### src/rtl/keypad_matrix_scanner_if.sv
// Key-matrix pin and key-event bundle between the board matrix, the scanner and the game FSM.
interface keypad_matrix_scanner_if;
    logic [3:0] row_in;
    logic [3:0] col_out;
    logic [3:0] key_code;
    logic       key_valid;
    logic       key_held;
    logic       key_release;

    modport master (
        input  row_in,
        output col_out, key_code, key_valid, key_held, key_release
    );

    modport slave (
        output row_in,
        input  col_out, key_code, key_valid, key_held, key_release
    );
endinterface

### src/rtl/keypad_matrix_scanner.sv
// 4x4 key matrix scanner: column drive, row sync, per-frame decode and press/release debounce.
// Optional KEYPAD_GHOST_REJECT_EN: frames with two or more closed keys decode as no key.
module keypad_matrix_scanner #(
    parameter int SCAN_DIV        = 1000,
    parameter int DEBOUNCE_FRAMES = 4
) (
    input  logic                    clk_1mhz,
    input  logic                    rst_n,
    keypad_matrix_scanner_if.master kp
);
    localparam int DW = (SCAN_DIV > 1) ? $clog2(SCAN_DIV) : 1;
    localparam int CW = $clog2(DEBOUNCE_FRAMES + 1);

    typedef enum logic [1:0] {IDLE, PRESS_DEB, HELD, RELEASE_DEB} state_e;

    logic [3:0]    row_s1_q, row_s2_q;
    logic [DW-1:0] div_cnt_q, div_cnt_d;
    logic [1:0]    col_idx_q, col_idx_d;
    logic [3:0]    col_out_q;
    logic [1:0]    acc_n_q;
    logic [3:0]    acc_first_q;

    state_e        state_q;
    logic [CW-1:0] deb_q, deb_inc;
    logic [3:0]    cand_q, key_code_q;
    logic          key_valid_q, key_held_q, key_release_q;

    logic       tick, frame_end;
    logic [3:0] hits;
    logic [1:0] col_n, col_row, tot_n;
    logic [2:0] sum_n;
    logic [3:0] tot_first;
    logic       fk_vld;

    assign tick      = (div_cnt_q == DW'(SCAN_DIV - 1));
    assign frame_end = tick && (col_idx_q == 2'd3);
    assign div_cnt_d = tick ? '0 : div_cnt_q + DW'(1);
    assign col_idx_d = col_idx_q + 2'd1;
    assign deb_inc   = deb_q + CW'(1);

    // Column result folded into the running frame result; first hit in scan order wins.
    always_comb begin
        hits    = ~row_s2_q;
        col_n   = 2'd0;
        col_row = 2'd0;
        for (int r = 3; r >= 0; r--) begin
            if (hits[r]) col_row = r[1:0];
        end
        for (int r = 0; r < 4; r++) begin
            if (hits[r] && col_n != 2'd2) col_n = col_n + 2'd1;
        end
        sum_n     = {1'b0, acc_n_q} + {1'b0, col_n};
        tot_n     = (sum_n >= 3'd2) ? 2'd2 : sum_n[1:0];
        tot_first = (acc_n_q == 2'd0 && col_n != 2'd0) ? {col_row, col_idx_q} : acc_first_q;
`ifdef KEYPAD_GHOST_REJECT_EN
        fk_vld    = (tot_n == 2'd1);
`else
        fk_vld    = (tot_n != 2'd0);
`endif
    end

    always_ff @(posedge clk_1mhz) begin
        if (!rst_n) begin
            row_s1_q    <= 4'b1111;
            row_s2_q    <= 4'b1111;
            div_cnt_q   <= '0;
            col_idx_q   <= 2'd0;
            col_out_q   <= 4'b1110;
            acc_n_q     <= 2'd0;
            acc_first_q <= 4'd0;
        end else begin
            row_s1_q  <= kp.row_in;
            row_s2_q  <= row_s1_q;
            div_cnt_q <= div_cnt_d;
            if (tick) begin
                col_idx_q <= col_idx_d;
                col_out_q <= ~(4'b0001 << col_idx_d);
                if (frame_end) begin
                    acc_n_q     <= 2'd0;
                    acc_first_q <= 4'd0;
                end else begin
                    acc_n_q     <= tot_n;
                    acc_first_q <= tot_first;
                end
            end
        end
    end

    always_ff @(posedge clk_1mhz) begin
        if (!rst_n) begin
            state_q       <= IDLE;
            deb_q         <= '0;
            cand_q        <= 4'd0;
            key_code_q    <= 4'd0;
            key_valid_q   <= 1'b0;
            key_held_q    <= 1'b0;
            key_release_q <= 1'b0;
        end else begin
            key_valid_q   <= 1'b0;
            key_release_q <= 1'b0;
            if (frame_end) begin
                case (state_q)
                    IDLE: begin
                        if (fk_vld) begin
                            cand_q  <= tot_first;
                            deb_q   <= CW'(1);
                            state_q <= PRESS_DEB;
                        end
                    end
                    PRESS_DEB: begin
                        if (!fk_vld) begin
                            deb_q   <= '0;
                            state_q <= IDLE;
                        end else if (tot_first == cand_q) begin
                            if (deb_inc == CW'(DEBOUNCE_FRAMES)) begin
                                deb_q       <= '0;
                                key_code_q  <= cand_q;
                                key_held_q  <= 1'b1;
                                key_valid_q <= 1'b1;
                                state_q     <= HELD;
                            end else begin
                                deb_q <= deb_inc;
                            end
                        end else begin
                            cand_q <= tot_first;
                            deb_q  <= CW'(1);
                        end
                    end
                    HELD: begin
                        if (!(fk_vld && tot_first == key_code_q)) begin
                            deb_q   <= CW'(1);
                            state_q <= RELEASE_DEB;
                        end
                    end
                    RELEASE_DEB: begin
                        // A different key here only counts toward release; it must re-qualify from IDLE.
                        if (fk_vld && tot_first == key_code_q) begin
                            deb_q   <= '0;
                            state_q <= HELD;
                        end else if (deb_inc == CW'(DEBOUNCE_FRAMES)) begin
                            deb_q         <= '0;
                            key_held_q    <= 1'b0;
                            key_release_q <= 1'b1;
                            state_q       <= IDLE;
                        end else begin
                            deb_q <= deb_inc;
                        end
                    end
                    default: state_q <= IDLE;
                endcase
            end
        end
    end

    assign kp.col_out     = col_out_q;
    assign kp.key_code    = key_code_q;
    assign kp.key_valid   = key_valid_q;
    assign kp.key_held    = key_held_q;
    assign kp.key_release = key_release_q;
endmodule

### src/flat_wrapper.sv
// flat-port wrapper written by rule: the top's interface ports become plain ports
module keypad_matrix_scanner_flat 
#(
    parameter int SCAN_DIV        = 1000,
    parameter int DEBOUNCE_FRAMES = 4
)
  (clk_1mhz, rst_n, kp_row_in, kp_col_out, kp_key_code, kp_key_valid, kp_key_held, kp_key_release);
  keypad_matrix_scanner_if kp_i ();
  input  logic clk_1mhz;
  input  logic rst_n;
  input wire logic [$bits(kp_i.row_in)-1:0] kp_row_in;
  output wire logic [$bits(kp_i.col_out)-1:0] kp_col_out;
  output wire logic [$bits(kp_i.key_code)-1:0] kp_key_code;
  output wire logic [$bits(kp_i.key_valid)-1:0] kp_key_valid;
  output wire logic [$bits(kp_i.key_held)-1:0] kp_key_held;
  output wire logic [$bits(kp_i.key_release)-1:0] kp_key_release;
  assign kp_i.row_in = kp_row_in;
  assign kp_col_out = kp_i.col_out;
  assign kp_key_code = kp_i.key_code;
  assign kp_key_valid = kp_i.key_valid;
  assign kp_key_held = kp_i.key_held;
  assign kp_key_release = kp_i.key_release;
  keypad_matrix_scanner #(.SCAN_DIV(SCAN_DIV), .DEBOUNCE_FRAMES(DEBOUNCE_FRAMES)) u_core (.clk_1mhz(clk_1mhz), .rst_n(rst_n), .kp(kp_i));
endmodule
### config.mk
export PLATFORM = asap7
export DESIGN_NAME = keypad_matrix_scanner_flat
export DESIGN_NICKNAME = d
export VERILOG_FILES = /design/src/rtl/keypad_matrix_scanner_if.sv /design/src/rtl/keypad_matrix_scanner.sv /design/src/flat_wrapper.sv
export SDC_FILE = /design/constraint.sdc
export NUM_CORES = 1
export LEC_CHECK = 0
export BUFFER_PORTS_ARGS = -buffer_cell BUFx4_ASAP7_75t_R
export CORE_UTILIZATION = 60
export CORNER = WC
export DETAILED_ROUTE_END_ITERATION = 10
export GPL_ROUTABILITY_DRIVEN = 0
export HOLD_SLACK_MARGIN = 5.0
export PLACE_DENSITY = 0.81
export SYNTH_ARGS = -nofsm -noshare
export SYNTH_HDL_FRONTEND = slang
export SYNTH_SLANG_ARGS = --single-unit
### constraint.sdc
# times in ps, capacitances in fF
create_clock -name clk_1mhz -period 770 [get_ports clk_1mhz]
set_input_delay 77 -clock clk_1mhz [delete_from_list [all_inputs] [get_ports clk_1mhz]]
set_output_delay 77 -clock clk_1mhz [all_outputs]
set_load 0.5 [all_outputs]
### asap7_excerpts/config.mk
# Excerpt of asap7/config.mk
# A value set with ?= is a default, which the design's own settings replace.
export DONT_USE_CELLS          = *x1p*_ASAP7* *xp*_ASAP7*
export DONT_USE_CELLS          += SDF* ICG*
export MIN_ROUTING_LAYER       ?= M2
export MIN_CLK_ROUTING_LAYER   ?= M4
export MAX_ROUTING_LAYER       ?= M7
### asap7_excerpts/tech.lef
# Excerpt of asap7/lef/asap7_tech_1x_201209.lef
LAYER M1
  TYPE ROUTING ;
  DIRECTION VERTICAL ;
  PITCH 0.036 ;
  WIDTH 0.018 ;
END M1
LAYER M2
  TYPE ROUTING ;
  DIRECTION HORIZONTAL ;
  WIDTH 0.018 ;
  PITCH 0.045 0.036 ;
END M2
LAYER M3
  TYPE ROUTING ;
  DIRECTION VERTICAL ;
  PITCH 0.036 ;
  WIDTH 0.018 ;
END M3
LAYER M4
  TYPE ROUTING ;
  DIRECTION HORIZONTAL ;
  PITCH 0.048 ;
  WIDTH 0.024 ;
END M4
LAYER M5
  TYPE ROUTING ;
  DIRECTION VERTICAL ;
  PITCH 0.048 ;
  WIDTH 0.024 ;
END M5
LAYER M6
  TYPE ROUTING ;
  DIRECTION HORIZONTAL ;
  PITCH 0.064 ;
  WIDTH 0.032 ;
END M6
LAYER M7
  TYPE ROUTING ;
  DIRECTION VERTICAL ;
  PITCH 0.064 ;
  WIDTH 0.032 ;
  TYPE ROUTING ;
  DIRECTION VERTICAL ;
END M7
# Excerpt of asap7/lef/asap7sc7p5t_28_R_1x_220121a.lef
SITE asap7sc7p5t
  CLASS CORE ;
  SIZE 0.054 BY 0.270 ;
END asap7sc7p5t
### asap7_excerpts/setRC.tcl
# Excerpt of asap7/setRC.tcl
# Resistance in kohm and capacitance in fF, per um of wire. Final timing uses extracted values instead.
set_layer_rc -layer M2 -resistance 4.62311E-02 -capacitance 1.84542E-01
set_layer_rc -layer M3 -resistance 3.63251E-02 -capacitance 1.53955E-01
set_layer_rc -layer M4 -resistance 2.03083E-02 -capacitance 1.89434E-01
set_layer_rc -layer M5 -resistance 1.93005E-02 -capacitance 1.71593E-01
set_layer_rc -layer M6 -resistance 1.18619E-02 -capacitance 1.76146E-01
set_layer_rc -layer M7 -resistance 1.25311E-02 -capacitance 1.47030E-01
set_wire_rc -signal -resistance 3.23151E-02 -capacitance 1.73323E-01
set_wire_rc -clock -resistance 5.13971E-02 -capacitance 1.44549E-01
### asap7_excerpts/cells.lib
/* An excerpt, not the whole library; the values are those that the flow read. Cells: for some kinds
   of gate, the type with the most instances after synthesis of the first run. Some cells of the
   worst setup path after synthesis of the first run are included. Delay tables are given for some
   arcs of that path. Units and nominal conditions, the same in each file, are given once.
   Everything else is left out. */
/* asap7/lib/NLDM/asap7sc7p5t_INVBUF_RVT_SS_nldm_220122.lib.gz */
library (asap7sc7p5t_INVBUF_RVT_SS_nldm_211120) {
  delay_model : table_lookup;
  capacitive_load_unit (1,ff);
  leakage_power_unit : "1pW";
  time_unit : "1ps";
  voltage_unit : "1V";
  nom_temperature : 100;
  nom_voltage : 0.63;
  operating_conditions (PVT_0P63V_100C) {
    process : 1;
    temperature : 100;
    voltage : 0.63;
  }
  lu_table_template (delay_template_7x7_x1) {
    variable_1 : input_net_transition;
    variable_2 : total_output_net_capacitance;
  }
  cell (BUFx2_ASAP7_75t_R) {
    area : 0.0729;
    leakage_power () {
      value : 1885.9;
    }
    pin (Y) {
      direction : output;
      function : "A";
    }
    pin (A) {
      direction : input;
      capacitance : 0.5065;
      rise_capacitance : 0.5065;
      fall_capacitance : 0.506375;
    }
  }
  cell (BUFx3_ASAP7_75t_R) {
    area : 0.08748;
    pin (Y) {
      direction : output;
      function : "A";
      timing () {
        related_pin : "A";
        timing_sense : positive_unate;
        timing_type : combinational;
        cell_fall (delay_template_7x7_x1) {
          index_1 ("5, 10, 20, 40, 80, 160, 320");
          index_2 ("1.44, 2.88, 5.76, 11.52, 23.04, 46.08, 92.16");
          values ( \
            "24.8193, 28.1881, 33.8516, 43.8214, 62.7618, 100.097, 174.548", \
            "26.432, 29.8185, 35.4588, 45.4512, 64.3912, 101.754, 176.216", \
            "30.0864, 33.4763, 39.1304, 49.1311, 68.0859, 105.434, 179.877", \
            "37.0392, 40.4033, 46.0787, 56.0753, 74.8951, 112.239, 186.67", \
            "47.6339, 51.3206, 57.2445, 67.4644, 86.3942, 123.388, 197.774", \
            "61.529, 65.5229, 72.0153, 82.5057, 101.724, 138.992, 212.794", \
            "79.2514, 83.8899, 91.0093, 102.165, 121.673, 158.937, 233.361" \
          );
        }
      }
    }
    pin (A) {
      direction : input;
      capacitance : 0.587707;
      rise_capacitance : 0.587656;
      fall_capacitance : 0.587707;
    }
  }
  cell (INVx1_ASAP7_75t_R) {
    area : 0.04374;
    leakage_power () {
      value : 707.158;
    }
    pin (Y) {
      direction : output;
      function : "!A";
    }
    pin (A) {
      direction : input;
      capacitance : 0.578766;
      rise_capacitance : 0.578766;
      fall_capacitance : 0.578112;
    }
  }
}
/* asap7/lib/NLDM/asap7sc7p5t_SEQ_RVT_SS_nldm_220123.lib */
library (asap7sc7p5t_SEQ_RVT_SS_nldm_220123) {
  cell (DFFHQNx1_ASAP7_75t_R) {
    area : 0.2916;
    leakage_power () {
      value : 3148.24;
    }
    pin (QN) {
      direction : output;
      function : "IQN";
    }
    pin (CLK) {
      direction : input;
      capacitance : 0.446638;
      rise_capacitance : 0.446567;
      fall_capacitance : 0.446638;
    }
    pin (D) {
      direction : input;
      capacitance : 0.524726;
      rise_capacitance : 0.524726;
      fall_capacitance : 0.518657;
    }
    ff (IQN,IQNN) {
      clocked_on : "CLK";
      next_state : "!D";
    }
  }
}
/* asap7/lib/NLDM/asap7sc7p5t_SIMPLE_RVT_SS_nldm_211120.lib.gz */
library (asap7sc7p5t_SIMPLE_RVT_SS_nldm_211120) {
  lu_table_template (delay_template_7x7_x1) {
    variable_1 : input_net_transition;
    variable_2 : total_output_net_capacitance;
  }
  cell (NAND2x1_ASAP7_75t_R) {
    area : 0.08748;
    leakage_power () {
      value : 1019.9;
    }
    pin (Y) {
      direction : output;
      function : "(!A) + (!B)";
    }
    pin (A) {
      direction : input;
      capacitance : 0.924899;
      rise_capacitance : 0.924899;
      fall_capacitance : 0.89242;
    }
    pin (B) {
      direction : input;
      capacitance : 0.924444;
      rise_capacitance : 0.924352;
      fall_capacitance : 0.924444;
    }
  }
  cell (OR5x1_ASAP7_75t_R) {
    area : 0.11664;
    pin (Y) {
      direction : output;
      function : "(A) + (B) + (C) + (D) + (E)";
      timing () {
        related_pin : "E";
        timing_sense : positive_unate;
        timing_type : combinational;
        cell_fall (delay_template_7x7_x1) {
          index_1 ("5, 10, 20, 40, 80, 160, 320");
          index_2 ("0.72, 1.44, 2.88, 5.76, 11.52, 23.04, 46.08");
          values ( \
            "70.6392, 77.7301, 88.9244, 106.953, 137.914, 195.008, 306.718", \
            "71.802, 78.8959, 90.0949, 108.141, 139.049, 196.184, 307.888", \
            "73.7134, 80.7947, 91.9709, 110.042, 140.961, 198.074, 309.776", \
            "76.7967, 83.8743, 95.0801, 113.129, 144.065, 201.161, 312.884", \
            "81.9727, 89.0235, 100.183, 118.266, 149.24, 206.321, 318.036", \
            "88.1221, 95.5176, 107.078, 125.597, 156.849, 214.146, 325.878", \
            "95.083, 102.879, 114.881, 134.086, 166.15, 224.027, 336.241" \
          );
        }
      }
    }
    pin (A) {
      direction : input;
      capacitance : 0.483058;
      rise_capacitance : 0.483058;
      fall_capacitance : 0.480976;
    }
    pin (B) {
      direction : input;
      capacitance : 0.434739;
      rise_capacitance : 0.428503;
      fall_capacitance : 0.434739;
    }
    pin (C) {
      direction : input;
      capacitance : 0.433194;
      rise_capacitance : 0.425076;
      fall_capacitance : 0.433194;
    }
    pin (D) {
      direction : input;
      capacitance : 0.434474;
      rise_capacitance : 0.424912;
      fall_capacitance : 0.434474;
    }
    pin (E) {
      direction : input;
      capacitance : 0.47167;
      rise_capacitance : 0.461119;
      fall_capacitance : 0.47167;
    }
  }
}
# Cells and area after synthesis of the first run, for the excerpt's cell types
# synth_cell_usage
cell,count,total_area_um2
DFFHQNx1,46,13.414
INVx1,32,1.400
NAND2x1,21,1.837
BUFx2,20,1.458
OR5x1,2,0.233
BUFx3,1,0.087
types not in the excerpt (26),158,17.292
all cells,280,35.721

# Slew, load and delay along the worst setup path after synthesis of the first run
# No wires, ideal clock.
# synth_path_start
path_type,reg-to-reg
launch_clk_at_ps,0.0
# synth_arcs
cell,arc,edge_in_out,input_slew_ps,fanout,load_cap_fF,cell_delay_ps,out_arrival_ps
DFFHQNx1,CLK to QN,rise to fall,0.0,4,2.85,88.2,88.2
OR3x1,A to Y,fall to fall,54.7,5,3.13,68.3,156.6
OR5x1,E to Y,fall to fall,42.8,1,0.52,75.2,231.8
OR4x1,D to Y,fall to fall,24.0,1,0.59,59.2,291.0
BUFx3,A to Y,fall to fall,21.4,8,4.48,37.1,328.1
OR3x1,C to Y,fall to fall,22.4,1,1.12,49.8,377.9
BUFx6f,A to Y,fall to fall,23.0,9,5.58,33.0,410.9
OR5x1,D to Y,fall to fall,16.8,1,0.36,68.5,479.4
OA211x2,B to Y,fall to fall,22.6,1,1.12,57.1,536.5
BUFx6f,A to Y,fall to fall,22.9,1,0.52,27.0,563.5
# synth_capture
t_arrival_ps,563.5
required_time_ps,762.1
path_slack_ps,198.6

==> flow_summary.yaml, run 1 <==
worst_setup_path:
  startpoint_type: "flip-flop"
  timing.critical_path.mode_cell: "OR4x1"
  crit_chain: "OR3x1 > OR5x1 > OR4x1 > BUFx2 > OR4x1 > AO31x2 > NAND2x1 > OA211x2"
  cp.arrival_ps: 678
  required_ps: 833
  worstRegToRegCells: 8
  cp_max_fo: 13
  cp-end-kind: "flip-flop"
  slowest_delay_ps: 113
  r2r_setup_slack_ps: 156
  r2r-start: "u_core.div_cnt_q[0]"
  critPathKind: "reg2reg"
  slowest_stage: "DFFHQNx1"
  reg2reg_to: "u_core.cand_q[3]"
clocking:
  cts_tree: "built"
  cts_hold_buffers: 0
  clockRootBuffer: "BUFx2"
  postCtsSetupRepairBufs: 0
  ctsHtreeMaxLevel: 2
  cts_buffers: 5
  clock_sinks: 46
  cts-resized-gates: 0
  clockBufferDepth: 2
  clkLatencyLatePin_ps: 85
  cts.clk_slew.worst_paths_ps: 69
power_and_ir_drop:
  p_int_uw: 78.1
  clock_power_share: 0.350
  leakage_uw: 0.494
  vdd_drop_max_mv: 1.26
  p_per_area_mw_per_mm2: 2720
  swShare: 0.245
  pwr-share-comb: 0.101
  power.total_uw: 104
  power.switching_uw: 25.5
  pwr-share-seq: 0.549
finish:
  final_common_cell: "DFFHQNx1"
  final_nets: 287
  post-route-util: 0.660
  drive_above_1_share: 0.305
  num_antenna_cells: 0
  syn_to_final_growth_pct: 7.06
  mostFrequentLayoutCells: "DFFHQNx1 (46), INVx1 (32), NAND2x1 (21)"
logic_synthesis:
  ys_seq_area_frac: 0.376
  synth.top_cell.area_share: 0.376
  mappedNetlistArea_um2: 35.7
  syn_area_per_cell_um2: 0.128
  yosys_most_used_dff: "DFFHQNx1"
  syn_nets: 286
  ys_types: 32
  synth_cells: 280
  ys_top_cells_by_area: "DFFHQNx1 (38%), NAND2x1 (5.1%), AND2x2 (4.2%)"
  ys_ff_latch: 46
  ys_async_sr_fraction: 0
  synth_top_area_cell: "DFFHQNx1"
  ys_warn_count: 1
global_routing:
  track_usage: 0.0726
  grt_pass1_wl_um: 918
  overflow: 0
  grt_max_degree: 34
  grt_pass1_vias: 2156
placement:
  port_buffers: 16
  hpwl_um: 405
  post-place-ws_ps: 171
timing:
  fin_skew_ps: 9.19
  setup_tns_ps: 0
  relSlewSlack: 0.538
  whs_ps: 26.4
  hold_viol: 0
  min_period_over_period: 0.798
  finalSetupViolCount: 0
  fmax_ghz: 1.63
  worst_slew_pin_slew_ps: 148
  min_period_ps: 614
  slew_violations: 0
  worst_slack_ps: 156
  rsz0062_at_grt: "false"
floorplanning:
  core.rowCount: 28
  start_util: 0.616
  die_area_um2: 94.4
  die_h_um: 9.72
  core-area_um2: 58.0
  ios: 17
  die_x_um: 9.72
detailed_routing:
  drt_iter0_drc: 34
  final_antenna_net_count: 0
  wire_per_inst_um: 1.56
  post_drt_via_cell_ratio: 6.77
  routed_wirelength_um: 528
  dr.pass1.iters: 4
  drc: 0
  num_vias: 2288
run_status:
  outcome: "finished clean"
hold_path:
  hold_depth: 2
  hold_path_startpoint: "kp_row_in[3]"
  hold_path_class: "in2reg"
  min_to: "u_core.row_s1_q[3]"
flow_run:
  drv_cap: 0
[registers in the layout, summed over array words and instances (netlist names)]
name / count
u_core.row_s1_q: 4
u_core.state_q: 2
u_core.kp.key_valid: 1
u_core.div_cnt_q: 10
u_core.row_s2_q: 4
u_core.cand_q: 4
u_core.kp.key_code: 4
u_core.kp.col_out: 4
u_core.acc_first_q: 4
u_core.acc_n_q: 2
u_core.kp.key_release: 1
u_core.col_idx_q: 2
u_core.kp.key_held: 1
u_core.deb_q: 3
[stage by stage]
stage	cells	instance area [um2]
after CTS	338	38.2
after global placement	330	37.2
after detailed placement	330	37.2
after global routing	338	38.2
after floorplan	280	35.7
final	338	38.2
[cell usage after synthesis, types with 3 or more instances]
cell type  number
INVx1          32
AO32x1          3
AOI21x1         4
XNOR2x2         5
NOR2x1         13
AND3x1         16
AO31x2          3
BUFx2          20
XOR2x2          6
OR4x1           6
AND2x2         17
OR3x1          16
OR2x2          10
NAND2x1        21
AOI211x1        3
AND4x1         10
DFFHQNx1       46
AO21x1         12
OAI21x1         6
OA211x2        10
OA21x2          5
[logic make-up (layout without fill, tap and decap cells)]
family                     count (synthesis)  in the layout  synth area share
AOI/OAI and AO/OA                         54             54             0.192
xor gates and xnor gates                  11             11            0.0494
adders and majority gates                  1              1           0.00367
buffers and inverters                     55             57            0.0906
DFF                                       46             46             0.376
and+or+nand+nor                          113            113             0.289
[area by class of cell]
| type | count | area [um2] |
|---|---|---|
| inverters | 32 | 1.40 |
| multi-input cells | 179 | 19.1 |
| clock inverters | 2 | 0.219 |
| clock buffers | 6 | 0.802 |
| repair buffers | 17 | 1.71 |
| well taps | 56 | 1.63 |
| fillers | 310 | 19.7 |
| flip-flops and latches | 46 | 13.4 |
[power groups by stage]
stage	Combinational [uW]	Clock, uW	Sequential [uW]
after floorplan	9.91	0	58.9
after global placement	10.5	0	59.4
after detailed placement	10.5	0	59.5
after CTS	10.6	36.8	57.2
after global routing	11.1	38.2	57.3
final	10.5	36.4	57.2
[critical path, delay by kind of cell, from the launching register on]
| kind | cells | cell delay (ps) |
|---|---|---|
| AOI/OAI and AO/OA | 2 | 91 |
| buffers and inverters | 1 | 66 |
| DFF | 1 | 113 |
| and+or+nand+nor | 5 | 321 |
[worst max-delay path by stage]
| stage | to | from | slack, ps |
|---|---|---|---|
| 6_report | u_core.cand_q[3] | u_core.div_cnt_q[0] | 156 |
| 5_1_grt | u_core.cand_q[0] | u_core.div_cnt_q[0] | 135 |
| 4_1_cts | u_core.cand_q[3] | u_core.div_cnt_q[0] | 155 |
| 3_5_place_dp | u_core.cand_q[3] | u_core.div_cnt_q[0] | 171 |
| 3_3_place_gp | u_core.cand_q[0] | u_core.div_cnt_q[0] | 184 |
| 2_1_floorplan | u_core.kp.key_held | u_core.div_cnt_q[0] | 199 |
[routing by layer]
metal  vias to the layer above  share of wire  routed length (um)  GRT usage
M4                          15          0.080                  42     0.0207
M6                           0              0                   0          0
M2                        1230           0.42                 221      0.167
M7                           -              0                   0          0
M1                         945              -                   -          -
M5                           0          0.025                  13     0.0207
M3                          98           0.48                 251      0.144
(Power assumes the default switching activity.)
==> run 2: changes to the inputs <==
CORE_UTILIZATION = 54   (was 60)
PLACE_DENSITY = 0.77   (was 0.81)
clock period = 535 ps   (was 770 ps; I/O delays follow)
==> run 2 against run 1 <==
Flip-flop and latch count stayed put; utilization is 4.1 points lower; die area is 8.8% higher; clock-buffer cell count is 1 lower; combinational power is 64% higher; hold slack worse by 13 ps; register-to-register slack worse by 140 ps; design area is 2.6% higher; maximum frequency is 19% higher; setup slack worse by 140 ps; non-clock buffer count is 18 higher; sequential share of layout area is 0.89 points lower.
==> flow_summary.yaml, run 2 (synthesis results as in run 1) <==
clocking:
  cts_buffers: 5
  clkLatencyLatePin_ps: 85
  clock_sinks: 46
  cts_tree: "built"
  clockBufferDepth: 2
  clockRootBuffer: "BUFx2"
  cts.clk_slew.worst_paths_ps: 67
  ctsHtreeMaxLevel: 2
run_status:
  outcome: "finished clean"
detailed_routing:
  drc: 0
  routed_wirelength_um: 558
  wl_m3_um: 268
  final_antenna_net_count: 0
  num_vias: 2394
  m2_length_um: 228
  wire_per_inst_um: 1.56
  m4_length_um: 49
  post_drt_via_cell_ratio: 6.69
  dr.pass1.iters: 3
  drt_iter0_drc: 26
global_routing:
  grt_max_degree: 34
  overflow: 0
  grt_pass1_wl_um: 929
  grt_pass1_vias: 2126
  track_usage: 0.0707
placement:
  hpwl_um: 427
  dp_cells: 344
  place_area_um2: 38.2
  port_buffers: 16
  post-place-ws_ps: 24.0
finish:
  top_register: "u_core.div_cnt_q"
  final_common_cell: "DFFHQNx1"
  final_nets: 305
  mostFrequentLayoutCells: "DFFHQNx1 (46), INVx1 (32), BUFx2 (23)"
  instances_no_fill: 358
  post-route-cell-area_um2: 39.2
  drive_above_1_share: 0.350
  num_antenna_cells: 0
  syn_to_final_growth_pct: 9.84
  largest_reg_flops: 10
worst_setup_path:
  timing.critical_path.mode_cell: "OR4x1"
  cp-end-kind: "flip-flop"
  slowest_stage: "DFFHQNx1"
  r2r_setup_slack_ps: 18
  reg2reg_to: "u_core.cand_q[2]"
  crit_chain: "OR3x1 > OR5x1 > OR4x1 > BUFx3 > OR4x1 > AO31x2 > NAND2x1 > OA211x2"
  critPathKind: "reg2reg"
  slowest_delay_ps: 100
  cp.arrival_ps: 580
  required_ps: 598
  startpoint_type: "flip-flop"
  cp_max_fo: 8
  r2r-start: "u_core.div_cnt_q[2]"
  path_buf_inv: 1
  worstRegToRegCells: 8
  crit_family: "simple AND/OR/NAND/NOR gates"
timing:
  relSlewSlack: 0.612
  worst_slew_pin_slew_ps: 124
  hold_viol: 0
  setup_tns_ps: 0
  fmax_ghz: 1.93
  rsz0062_at_grt: "false"
  finalSetupViolCount: 0
  min_period_over_period: 0.966
  slew_violations: 0
  fin_skew_ps: 8.53
  worst_slack_ps: 18.2
  min_period_ps: 517
power_and_ir_drop:
  pwr-share-comb: 0.127
  vdd_drop_max_mv: 1.06
  power.switching_uw: 36.3
  power.total_uw: 135
  pwr-share-seq: 0.601
  leakage_uw: 0.510
  clock_power_share: 0.272
  p_per_area_mw_per_mm2: 3450
  swShare: 0.268
  p_int_uw: 98.7
floorplanning:
  ios: 17
  start_util: 0.563
  die_area_um2: 103
  die_x_um: 10.1
  core.rowCount: 29
  die_h_um: 10.1
  core-area_um2: 63.4
hold_path:
  hold_depth: 2
  hold_path_class: "in2reg"
  hold_path_startpoint: "rst_n"
  min_to: "u_core.row_s2_q[0]"
flow_run:
  drv_cap: 0
## run 2: layout make-up
class	count	area [um2]
fill	347	24.2
multi-input combinational	179	19.1
sequential	46	13.4
timing repair buffer	35	3.03
tap	58	1.69
inverter	32	1.40
clock buffer	5	0.365
clock inverter	3	0.248
## run 2: power groups by stage
stage	sequential [uW]	combinational, uW	clock [uW]
detailed placement	84.8	16.6	0
CTS	81.4	17.0	37.5
global placement	84.8	16.5	0
finish	81.4	17.2	36.9
global route	81.5	18.0	39.8
floorplan	84.6	14.1	0
## run 2: worst reg2reg max path, delay by kind of cell (launching register included)
kind	cells	stage delay, ps
AOI/OAI and AO/OA	2	90
buffers and inverters	1	41
DFF	1	100
and+or+nand+nor	5	265
## run 2: worst max-delay path by stage
stage	end	start	slack, ps	cells past startpoint
floorplan	u_core.kp.key_held	u_core.div_cnt_q[0]	-22	9
global route	u_core.cand_q[2]	u_core.div_cnt_q[2]	2	8
CTS	u_core.kp.key_held	u_core.row_s2_q[1]	14	7
global placement	u_core.kp.key_held	u_core.row_s2_q[1]	27	7
finish	u_core.cand_q[2]	u_core.div_cnt_q[2]	18	8
detailed placement	u_core.kp.key_held	u_core.row_s2_q[1]	24	7
## run 2: timing repair
action	4_1_cts	5_1_grt
hold buffers	4	0
setup endpoints to repair	0	5
endpoints found under the hold margin	4	0
gates resized for setup	0	1
setup buffers	0	2
## run 2: per-stage QoR
step / util / hold WS (ps)
3_5_place_dp: 0.602 / 68.3
6_report: 0.619 / 13.4
2_1_floorplan: - / 67.4
3_3_place_gp: 0.602 / 67.8
5_1_grt: 0.619 / 9.73
4_1_cts: 0.616 / 11.1
## run 2: layer usage
| metal | vias to the layer above | global-route usage | share of wire |
|---|---|---|---|
| M5 | 0 | 0.0173 | 0.022 |
| M7 | - | 0 | 0 |
| M4 | 16 | 0.0207 | 0.088 |
| M6 | 0 | 0 | 0 |
| M2 | 1292 | 0.171 | 0.41 |
| M1 | 981 | - | - |
| M3 | 105 | 0.135 | 0.48 |
==> run 3: changes to the inputs <==
CELL_PAD_IN_SITES_DETAIL_PLACEMENT = 1   (was unset)
CELL_PAD_IN_SITES_GLOBAL_PLACEMENT = 1   (was unset)
CORE_UTILIZATION = 44   (was 54)
PLACE_DENSITY = unset   (was 0.77)
PLACE_DENSITY_LB_ADDON = 0.1   (was unset)
SETUP_SLACK_MARGIN = 30.0   (was unset)
==> run 3 against run 2 <==
Die area is 18% higher; flip-flop and latch count stayed put; combinational power is 9% higher; setup slack better by 11 ps; register-to-register slack better by 11 ps; routed wire length is 16% higher; clock power is 2% higher; utilization is 11 points lower; critical path type unchanged; critical endpoint is now u_core.deb_q[1].
==> flow_summary.yaml, run 3 (synthesis results as in run 1) <==
power_and_ir_drop:
  leakage_uw: 0.536
  p_per_area_mw_per_mm2: 3400
  vdd_drop_max_mv: 0.891
detailed_routing:
  wire_per_inst_um: 1.72
  dr.pass1.iters: 3
  post_drt_via_cell_ratio: 6.41
  drt_iter0_drc: 41
  drc: 0
  final_antenna_net_count: 0
  routed_wirelength_um: 646
  num_vias: 2402
worst_setup_path:
  crit_chain: "OA211x2 > OA22x2 > XNOR2x2 > AND4x2 > AND4x1 > NOR2x1 > AOI221x1"
  slowest_stage: "DFFHQNx1"
  required_ps: 599
  cp-end-kind: "flip-flop"
  cp_max_fo: 6
  slowest_delay_ps: 120
  startpoint_type: "flip-flop"
  critPathKind: "reg2reg"
  cp.arrival_ps: 570
global_routing:
  grt_pass1_wl_um: 1030
  grt_pass1_vias: 2236
  overflow: 0
  track_usage: 0.0646
  grt_max_degree: 34
timing:
  whs_ps: 13.7
  worst_slew_pin_slew_ps: 124
  rsz0062_at_grt: "true"
  slew_violations: 0
  worst_slack_ps: 28.9
  min_period_ps: 506
  min_period_over_period: 0.946
  relSlewSlack: 0.612
  finalSetupViolCount: 0
  fin_skew_ps: 10.3
  setup_tns_ps: 0
  hold_viol: 0
  fmax_ghz: 1.98
finish:
  final_common_cell: "DFFHQNx1"
  largest_reg_flops: 10
  syn_to_final_growth_pct: 13.4
  mostFrequentLayoutCells: "DFFHQNx1 (46), INVx1 (31), BUFx2 (27)"
  drive_above_1_share: 0.385
  num_antenna_cells: 0
  top_register: "u_core.div_cnt_q"
  final.fill_count: 552
  final_nets: 314
  post-route-util: 0.507
floorplanning:
  die_area_um2: 121
  start_util: 0.447
  die_h_um: 11.0
  core-area_um2: 79.9
  core.rowCount: 33
  ios: 17
  die_x_um: 11.0
hold_path:
  hold_path_class: "in2reg"
clocking:
  ctsHtreeMaxLevel: 2
  cts_tree: "built"
  clkLatencyLatePin_ps: 86
  clock_sinks: 46
  cts_buffers: 5
  clockBufferDepth: 2
  clockRootBuffer: "BUFx2"
  cts.clk_slew.worst_paths_ps: 69
placement:
  port_buffers: 16
  post-place-ws_ps: 25.3
  hpwl_um: 475
run_status:
  outcome: "finished clean"
flow_run:
  drv_cap: 0
run 3: changes by cell type in the layout (fill, tap and decap cells not counted), moves of 2 or more:
| cell | delta |
|---|---|
| AND3x1 | -2 |
| BUFx2 | +4 |
| BUFx6f | +2 |
| AND4x2 | +2 |
| AND4x1 | -2 |
| BUFx3 | +2 |
| AND3x2 | +2 |
run 3: repair_timing:
action                                  in CTS  in global routing
hold buffers                                 4                  0
pin swaps                                    5                 17
endpoints found under the setup margin      14                 15
setup buffers                                3                  7
endpoints found under the hold margin        4                  0
gates cloned                                 0                  1
resized for setup                            4                  9
run 3: path summary, 6_finish.rpt:
kind | from | end | slack [ps] | cells after the start
setup reg to reg | u_core.acc_n_q[0] | u_core.deb_q[1] | 29 | 7
hold / removal | rst_n | u_core.row_s2_q[3] | 14 | 2
setup / recovery | u_core.acc_n_q[0] | u_core.deb_q[1] | 29 | 7
hold reg to reg | u_core.row_s1_q[3] | u_core.row_s2_q[3] | 60 | 1
run 3: final cells by class:
class	instances	area, um2	area share
inverter	32	1.41	0.0349
clock inverter	3	0.248	0.00612
clock buffer	5	0.365	0.00900
multi-input combinational	180	19.3	0.478
tap	66	1.92	0.0475
sequential	46	13.4	0.331
timing repair buffer	43	3.79	0.0936
run 3: metrics by stage:
step,area (um2),std cells,power [uW]
CTS,39.6,367,137
global route,40.5,375,141
floorplan,35.7,280,98.8
global placement,38.5,352,102
detailed placement,38.5,352,102
finish,40.5,375,138
run 3: power breakdown:
group          switching (uW)  leakage [uW]  internal [uW]
clock                    27.4       0.00860           10.1
sequential              0.627         0.125           80.6
combinational            9.22         0.403           9.15
total                    37.3         0.536           99.8
run 3: worst max-delay path, delay by kind of cell, from the launching register on:
| family | cells | cell delay (ps) |
|---|---|---|
| AO/OA/AOI/OAI | 3 | 148 |
| XOR/XNOR | 1 | 46 |
| flip-flops | 1 | 120 |
| AND/OR/NAND/NOR | 3 | 168 |
run 3: per-layer routing:
metal	wire [um]	track usage
M5	11	0.0168
M7	0	0
M3	304	0.121
M2	292	0.160
M6	0	0
M4	37	0.0172
